File: config.mk
export PLATFORM = asap7
export DESIGN_NAME = constraint_sampler
export DESIGN_NICKNAME = d
export VERILOG_FILES = /design/src/rtl/constraint_sampler.sv
export SDC_FILE = /design/constraint.sdc
export NUM_CORES = 1
export LEC_CHECK = 0
export ABC_CLOCK_PERIOD_IN_PS = 370
export CORE_UTILIZATION = 40
export CORNER = BC
export DETAILED_ROUTE_END_ITERATION = 12
export DONT_BUFFER_PORTS = 1
export HOLD_SLACK_MARGIN = 12.0
export PLACE_DENSITY_LB_ADDON = 0.12
export SETUP_SLACK_MARGIN = 20.0
export SKIP_CTS_REPAIR_TIMING = 1
export SYNTH_ARGS = -nofsm -noshare
export SYNTH_HDL_FRONTEND = slang
export SYNTH_HIERARCHICAL = 1
export SYNTH_MINIMUM_KEEP_SIZE = 0
export SYNTH_SLANG_ARGS = --single-unit
File: constraint.sdc
# times in ps, capacitances in fF
create_clock -name clk -period 370 [get_ports clk]
set_input_delay 74 -clock clk [delete_from_list [all_inputs] [get_ports clk]]
set_output_delay 74 -clock clk [all_outputs]
set_load 0.5 [all_outputs]
File: src/rtl/constraint_sampler.sv
// Rejection sampler: fills a CAND_W-bit candidate from a 64-bit Fibonacci LFSR,
// one word per cycle, and retries until the external checker accepts or MAX_TRIES run out.

module cs_word #(
  parameter int W = 64
) (
  input  logic         clk,
  input  logic         rst_n,
  input  logic         we,
  input  logic [W-1:0] d,
  output logic [W-1:0] q
);
  always_ff @(posedge clk or negedge rst_n) begin
    if (!rst_n)  q <= '0;
    else if (we) q <= d;
  end
endmodule

module constraint_sampler #(
  parameter int          CAND_W    = 506,
  parameter logic [63:0] SEED      = 64'h1,
  parameter logic [31:0] MAX_TRIES = 32'd1024
) (
  input  logic              clk,
  input  logic              rst_n,
  input  logic              start,
  output logic [CAND_W-1:0] cand,
  input  logic              sat,
  output logic              out_valid,
  input  logic              out_ready,
  output logic [CAND_W-1:0] out_data,
  output logic              busy,
  output logic              done,
  output logic              fail,
  output logic [31:0]       tries
);
  localparam int          NW       = (CAND_W + 63) / 64;
  localparam int          KW       = (NW > 1) ? $clog2(NW) : 1;
  localparam logic [63:0] SEED_EFF = (SEED == 64'd0) ? 64'd1 : SEED;
  localparam logic [KW-1:0] K_LAST = KW'(NW - 1);

  typedef enum logic [1:0] {IDLE, FILL, CHECK, HOLD} state_t;
  state_t state, state_nxt;

  logic [63:0]   lfsr, lfsr_nxt;
  logic [KW-1:0] k;
  logic          fill_we, last_try;

  assign lfsr_nxt = {lfsr[62:0], lfsr[63] ^ lfsr[62] ^ lfsr[60] ^ lfsr[59]};
  assign fill_we  = (state == FILL);
  // 33-bit compare so MAX_TRIES = 2^32-1 cannot wrap
  assign last_try = ({1'b0, tries} + 33'd1) >= {1'b0, MAX_TRIES};

  always_ff @(posedge clk or negedge rst_n) begin
    if (!rst_n) state <= IDLE;
    else        state <= state_nxt;
  end

  always_comb begin
    state_nxt = state;
    busy      = 1'b1;
    out_valid = 1'b0;
    done      = 1'b0;
    fail      = 1'b0;
    case (state)
      IDLE: begin
        busy = 1'b0;
        if (start) state_nxt = FILL;
      end
      FILL:  if (k == K_LAST) state_nxt = CHECK;
      CHECK: begin
        if (sat) state_nxt = HOLD;
        else if (last_try) begin
          fail      = 1'b1;
          state_nxt = IDLE;
        end else state_nxt = FILL;
      end
      HOLD: begin
        out_valid = 1'b1;
        if (out_ready) begin
          done      = 1'b1;
          state_nxt = IDLE;
        end
      end
      default: state_nxt = IDLE;
    endcase
  end

  always_ff @(posedge clk or negedge rst_n) begin
    if (!rst_n) begin
      lfsr     <= SEED_EFF;
      k        <= '0;
      tries    <= '0;
      out_data <= '0;
    end else begin
      case (state)
        IDLE: if (start) begin
          tries <= '0;
          k     <= '0;
        end
        FILL: begin
          lfsr <= lfsr_nxt;
          k    <= (k == K_LAST) ? '0 : k + KW'(1);
        end
        CHECK: begin
          if (tries != '1) tries <= tries + 32'd1;
          if (sat)         out_data <= cand;
        end
        default: ;
      endcase
    end
  end

  // One register slice per 64-bit word; the top word keeps only the bits below CAND_W
  for (genvar w = 0; w < NW; w++) begin : g_word
    localparam int LO = 64 * w;
    localparam int WW = ((CAND_W - LO) > 64) ? 64 : (CAND_W - LO);
    cs_word #(.W(WW)) u_word (
      .clk  (clk),
      .rst_n(rst_n),
      .we   (fill_we && (k == KW'(w))),
      .d    (lfsr[WW-1:0]),
      .q    (cand[LO+WW-1:LO])
    );
  end
endmodule

==> reports/metrics.cfg, run 1 <==
[outcome]
status=finished, violations left
violations=max-slew violations, negative setup slack

[hold_path]
holdPathStages=4
min_to=state[0]
hold_class=in2reg
worstHoldStart=start

[setup_path]
worstSetupStartpointType=primary input
cp_cell_sequence=BUFx2 > BUFx2 > BUFx24 > BUFx24 > BUFx24
path_class=in2async
cp-end-kind=asynchronous set/reset pin
r2r_end=tries[9]
reg2regPathDepth=9
crit_required_ps=478
crit_buf_inv=5
regToRegStartpoint=tries[5]
slowest_stage=BUFx24
arrival_ps=538
crit_family=buffers and inverters
crit_fanout=229
slowest_delay_ps=60
worst_path_most_repeated_cell=BUFx24
r2r_slack_ps=64

[sta]
final-max-slew-violation-count=295
hold_viol_final=0
fin_crit_ps=429
min_period_over_period_pct=116
finalSetupViolCount=210
slew_headroom_pct=-58.2
finClkSkew_ps=10.4
worst_pin_slew_ps=506
rsz0062_at_grt=true
max_freq_mhz=2330
worst_slack_ps=-59.3

[floorplanning]
die_w_um=44.4
die_area_um2=1970
core_um2=1780
start_util_pct=40.3
io_pins=1053
rows=156
dieHeight_um=44.4

[placed_design]
port_buffers=0
placed_area_um2=760
place.gp.congestion=0.586
dp_hpwl_mm=13.6

[global_routing]
grt_max_degree=230
track_usage_pct=11.0
first_global_vias=38368
grt_overflow=0
grt_pass1_wl_mm=26.6

[flow_run]
maxCapViolCount=0

[clock_network]
insertion_delay_ps=87
cts_tree=done
path_clk_slew_ps=13
cts_htree_levels=2
cts_root_buf=BUFx8
numClockSinks=1113
cts-buffers-inserted=58
cts.path.max_buffers=3

[drt]
totalWireLength_mm=19.0
avgRoutedWirePerCell_um=3.00
drt_iter0_drc=1378
wl_m4_mm=2.61
vias_per_cell=7.15
postRouteAntennaNets=0
drc=0
routedLengthm2_mm=6.99
drt_pre_antenna_iters=4
wl_m3_mm=8.61
vias=45168

[final_layout]
post-route-util_pct=44.3
nets=5896
num_antenna_cells=0
finalInstanceArea_um2=788
syn_to_final_growth_pct=9.90
drive_gt1_share_pct=13.4

[logic_synthesis]
synth_area_per_cell_um2=0.148
ys_types=35
async_reset_ff_share_pct=100
synthesis.instances=4845
seq_area_frac_synth_pct=58.8
ys_ff_latch=1113
synthFlopType=DFFASRHQNx1
syn_area_um2=717
synth_warnings=40

[pwr]
pwr-share-comb_pct=39.0
switching_share_pct=36.0
pwr-share-clk_pct=15.7
power.density_nw_per_um2=27200
p_seq_share_pct=45.2
power_leakage_nw=341
power.internal_w=0.0137
power.switching_w=0.00771
ir_drop_uv=7850

[state kept, by name, summed over array words and instances, names as in the netlist]
signal	count
out_data	506
state	2
k	3
lfsr	64
g_word.u_word/q	506
tries	32
[routing by layer]
metal / vias up / share of wire (%) / track usage (%)
M1: 15492 / - / -
M2: 25964 / 37 / 25.4
M3: 3006 / 45 / 21.0
M4: 696 / 14 / 6.03
M5: 8 / 4.1 / 2.28
M6: 2 / 0.047 / 0.0437
M7: - / 0 / 0
[tightest hold or removal path, cell delays in order]
cell     delay [ps]
INVx1             5
AO32x1           18
AOI21x1           7
OA21x2           11
[final cells by class]
cell class	count	area, um^2
timing repair buffer	145	17.8
clock buffer	92	23.3
multi-input combinational	2338	215
tie	1113	48.7
fill	9179	992
inverter	1122	49.1
clock inverter	7	0.889
sequential	1113	422
tap	391	11.4
[power groups by stage]
stage	logic (W)	registers (W)	clock network [W]
global placement	0.00835	0.00978	0
CTS	0.00843	0.00969	0.00341
global route	0.00887	0.00982	0.00354
finish	0.00836	0.00970	0.00337
detailed placement	0.00840	0.00978	0
floorplan	0.00732	0.00953	0
[Yosys cell counts, drive strengths merged, types with 2 or more instances]
master | count | area [um^2]
AND2 | 7 | 0.671
BUF | 263 | 31.4
DFFASRHQN | 1113 | 422
OA211 | 4 | 0.467
AND5 | 3 | 0.350
OR4 | 11 | 1.12
NAND2 | 9 | 0.787
OR5 | 5 | 0.583
TIEHI | 9 | 0.394
AOI21 | 2 | 0.233
OR3 | 86 | 7.54
AND4 | 7 | 0.714
AND3 | 22 | 1.92
AO21 | 1035 | 96.8
NOR2 | 1025 | 89.7
AOI211 | 2 | 0.350
XNOR2 | 12 | 1.92
OAI21 | 14 | 1.63
AO32 | 5 | 0.598
NOR3 | 2 | 0.321
OA21 | 78 | 7.96
OAI22 | 2 | 0.292
OR2 | 5 | 0.437
INV | 1122 | 49.1
[worst max-delay path by stage]
stage                         to  cells after the start  slack, ps      start
floorplan                   fail                      7         51  tries[11]
finish                  lfsr[22]                      5        -59      rst_n
CTS                         fail                      7        -72   tries[0]
global route                fail                      8        -59   tries[5]
global placement    out_data[87]                      3         32      rst_n
detailed placement          fail                      7         33   tries[0]
[cell families after synthesis]
group / synth area share, %
AOI/OAI and AO/OA: 15.1
buffers and inverters: 11.2
xor gates and xnor gates: 0.268
DFF: 58.8
other: 0.0549
and+or+nand+nor: 14.5
[stage by stage]
step	power [W]	instances	hold slack, ps	setup TNS [ps]	setup slack [ps]
2_1_floorplan	0.0169	5949	41.0	0	51.1
5_1_grt	0.0222	6321	12.6	-59.1	-59.1
4_1_cts	0.0215	6291	-45.5	-71.9	-71.9
3_5_place_dp	0.0182	6192	43.7	0	32.9
3_3_place_gp	0.0181	6192	43.3	0	32.3
6_report	0.0214	6321	18.4	-8412	-59.3
[layout by cell type, fill, tap and decap left out, types with 5 or more instances in the layout]
cell,instances
BUFx24,9
OR4x1,10
NOR2x1,1025
AO21x1,603
BUFx16f,55
OR5x1,5
OAI21x1,14
TIEHIx1,1113
AND2x2,5
AND3x4,5
BUFx3,95
AND3x1,17
BUFx2,19
OR3x1,84
INVx1,1121
AO21x2,432
BUFx6f,30
NAND2x1,9
DFFASRHQNx1,1113
OR2x2,5
OA21x2,78
BUFx12,7
BUFx8,21
XNOR2x2,12
Note: power is estimated with default switching activity, not from simulation.
==> inputs of run 2 (changes only) <==
Settings changed: RECOVER_POWER from default to 50.
==> reports/metrics.cfg, run 2 (synthesis gave the netlist of run 1 again) <==
[outcome]
status=finished, violations left
violations=max-capacitance violations, max-slew violations, negative setup slack

[setup_path]
reg2regPathDepth=6
arrival_ps=610
cp-end-kind=asynchronous set/reset pin
crit_fanout=229
path_class=in2async
crit_required_ps=480
worstSetupStartpointType=primary input

[final_layout]
final_common_cell=INVx1
stdcell_count=6321
n_fill_cell=9197
syn_to_final_growth_pct=9.47
reg_top3=g_word.u_word/q: 506 flops, out_data: 506 flops, lfsr: 64 flops
drive_gt1_share_pct=13.3
num_antenna_cells=0
multi_input_area_um2=215
ff_latch_area_um2=422
final_cell_mix=INVx1, DFFASRHQNx1, TIEHIx1
nets=5896

[hold_path]
hold_class=in2reg
holdPathStages=4

[placed_design]
dp_cells=6192
place_ws_ps=32.9
port_buffers=0
place.gp.congestion=0.586
dp_hpwl_mm=13.6

[sta]
max_freq_mhz=2000
finalSetupViolCount=455
worst_pin_slew_ps=502
setup_tns_ps=-26492
slew_headroom_pct=-56.8
final-max-slew-violation-count=418
rsz0062_at_grt=true
worst_hold_slack_ps=17.3
worst_slack_ps=-130
fin_crit_ps=500
hold_viol_final=0
finClkSkew_ps=11.1
min_period_over_period_pct=135

[pwr]
power_leakage_nw=338
p_seq_share_pct=45.2
pwr-share-clk_pct=15.7
power.switching_w=0.00771
power.internal_w=0.0137
power.density_nw_per_um2=27300
switching_share_pct=35.9
ir_drop_uv=7870
pwr-share-comb_pct=39.0

[clock_network]
cts_htree_levels=2
insertion_delay_ps=87
cts.path.max_buffers=3
cts_tree=done
cts_root_buf=BUFx8
path_clk_slew_ps=13
cts-buffers-inserted=58
numClockSinks=1113

[drt]
totalWireLength_mm=19.0
postRouteAntennaNets=0
drt_iter0_drc=1404
vias_per_cell=7.14
vias=45163
drc=0
drt_pre_antenna_iters=4
avgRoutedWirePerCell_um=3.01

[floorplanning]
start_util_pct=40.3
dieHeight_um=44.4
rows=156
io_pins=1053
core_um2=1780
die_area_um2=1970
die_w_um=44.4

[global_routing]
grt_overflow=0
grt_pass1_wl_mm=26.6
first_global_vias=38368
track_usage_pct=11.0
grt_max_degree=230

[flow_run]
maxCapViolCount=4

run 2: stage by stage:
stage / cell area, um^2 / total power (W) / util, %
2_1_floorplan: 766 / 0.0169 / -
3_3_place_gp: 760 / 0.0181 / 42.7
3_5_place_dp: 760 / 0.0182 / 42.7
4_1_cts: 785 / 0.0215 / 44.1
5_1_grt: 785 / 0.0222 / 44.1
6_report: 785 / 0.0215 / 44.1
run 2: cell type report:
| class | count | area share, % |
|---|---|---|
| clock buffers | 92 | 2.96 |
| clock inverters | 7 | 0.113 |
| inverters | 1122 | 6.25 |
| multi-input cells | 2338 | 27.4 |
| flip-flops and latches | 1113 | 53.7 |
| well taps | 391 | 1.45 |
| tie cells | 1113 | 6.20 |
| repair buffers | 145 | 1.95 |
run 2: worst max-delay path, cell delays in order:
cell	delay, ps
BUFx2	10
BUFx2	20
BUFx24	33
BUFx2	89
BUFx3	131
run 2: final timing paths:
check	slack, ps	from	endpoint
min	17	start	state[0]
max	-130	rst_n	g_word[4].u_word/q[21]
min in group asynchronous	29	rst_n	lfsr[53]
max in group clk	-44	tries[5]	fail
max reg2reg	-18	state[0]	g_word[6].u_word/q[39]
min reg2reg	49	g_word[4].u_word/q[15]	out_data[271]
run 2: per-layer routing:
layer / wire length [um] / vias up / GRT usage [%]
M4: 2620 / 695 / 6.03
M5: 773 / 8 / 2.28
M1: - / 15492 / -
M3: 8640 / 3027 / 21.0
M6: 9 / 2 / 0.0437
M2: 6970 / 25939 / 25.4
M7: 0 / - / 0
run 2: power by group through the flow:
stage	Clock (W)	Sequential [W]	Combinational, W
floorplan	0	0.00953	0.00732
global placement	0	0.00978	0.00835
detailed placement	0	0.00978	0.00840
CTS	0.00341	0.00969	0.00843
global route	0.00354	0.00983	0.00888
finish	0.00337	0.00970	0.00838
==> inputs of run 3 (changes only) <==
Settings changed: CAP_MARGIN from default to 20, REMOVE_ABC_BUFFERS from default to 1.
==> reports/metrics.cfg, run 3 (synthesis gave the netlist of run 1 again) <==
[outcome]
status=finished, violations left
violations=max-capacitance violations, max-slew violations, negative setup slack

[drt]
avgRoutedWirePerCell_um=2.95
routedLengthm2_mm=7.18
vias_per_cell=7.16
wl_m3_mm=8.47
vias=45510
wl_m4_mm=2.42
totalWireLength_mm=18.8
drt_pre_antenna_iters=4
postRouteAntennaNets=0
drt_iter0_drc=1307
drc=0

[placed_design]
port_buffers=0
dp_hpwl_mm=13.3
place_ws_ps=30.3
placed_area_um2=761
place.gp.congestion=0.585

[global_routing]
grt_overflow=0
grt_max_degree=165
first_global_vias=38209
track_usage_pct=10.8
grt_pass1_wl_mm=26.0

[clock_network]
insertion_delay_ps=89
path_clk_slew_ps=15
cts_root_buf=BUFx8
cts_htree_levels=2
cts_tree=done
numClockSinks=1113
cts.path.max_buffers=3
cts-buffers-inserted=59

[floorplanning]
core_um2=1780
io_pins=1053
rows=156
start_util_pct=40.3
dieHeight_um=44.4
die_w_um=44.4
die_area_um2=1970

[sta]
max_freq_mhz=2330
finClkSkew_ps=11.1
worst_pin_slew_ps=539
min_period_over_period_pct=116
final-max-slew-violation-count=385
hold_viol_final=0
rsz0062_at_grt=true
finalSetupViolCount=154
setup_tns_ps=-3317
fin_crit_ps=429
slew_headroom_pct=-68.5
worst_slack_ps=-58.9

[setup_path]
cp-end-kind=asynchronous set/reset pin
crit_fanout=108
arrival_ps=538
worstSetupStartpointType=primary input
path_class=in2async
crit_required_ps=479

[pwr]
ir_drop_uv=8620
power_leakage_nw=341
finalPower_w=0.0216
power.density_nw_per_um2=27400

[final_layout]
final_common_cell=INVx1
num_antenna_cells=0
multi_input_area_um2=215
n_fill_cell=9096
ff_latch_area_um2=422
finalInstanceArea_um2=789
nets=5916
drive_gt1_share_pct=13.8
syn_to_final_growth_pct=10.0
final_cell_mix=INVx1, DFFASRHQNx1, TIEHIx1
reg_top3=g_word.u_word/q: 506 flops, out_data: 506 flops, lfsr: 64 flops

[flow_run]
maxCapViolCount=4

[hold_path]
hold_class=in2async

-- run 3: final timing paths --
check	startpoint	end	slack (ps)	cells past startpoint
max in group clk	tries[9]	fail	-38	8
min in group clk	start	k[0]	21	4
min reg2reg	g_word[1].u_word/q[0]	out_data[64]	51	2
max reg2reg	state[1]	g_word[3].u_word/q[13]	-12	5
max	rst_n	lfsr[30]	-59	7
min	rst_n	g_word[5].u_word/q[3]	13	2
-- run 3: routing by layer --
layer	part of all wire, %	up-vias	track usage, %
M4	13	646	5.18
M3	45	3080	20.3
M6	0.027	2	0.0250
M7	0	-	0
M2	38	26229	26.0
M5	3.7	10	2.05
M1	-	15543	-
-- run 3: per-stage QoR --
| stage | std cells | util, % | hold slack (ps) |
|---|---|---|---|
| CTS | 6311 | 44.2 | -43.9 |
| global placement | 6200 | 42.8 | 44.1 |
| floorplan | 5686 | - | 41.0 |
| finish | 6352 | 44.3 | 12.6 |
| detailed placement | 6200 | 42.8 | 44.8 |
| global route | 6352 | 44.3 | 6.44 |
-- run 3: report_power, final --
group	switching, W	total (W)	leakage [nW]	internal [W]
clock	0.00164	0.00353	25.1	0.00188
combinational	0.00436	0.00838	183	0.00402
sequential	0.00171	0.00970	133	0.00798
total	0.00772	0.0216	341	0.0139
-- run 3: final cells by class --
cell class,count,area share [%]
Clock inverter,17,0.229
Timing Repair Buffer,164,2.16
Clock buffer,94,3.09
Multi-Input combinational cell,2338,27.2
Sequential cell,1113,53.4
Tie cell,1113,6.17
Inverter,1122,6.22
Tap cell,391,1.44
-- run 3: critical path, cell delays in order --
cell and delay [ps]:
BUFx2 19, BUFx24 24, BUFx2 69, BUFx2 51
BUFx24 33, BUFx24 20, BUFx24 32
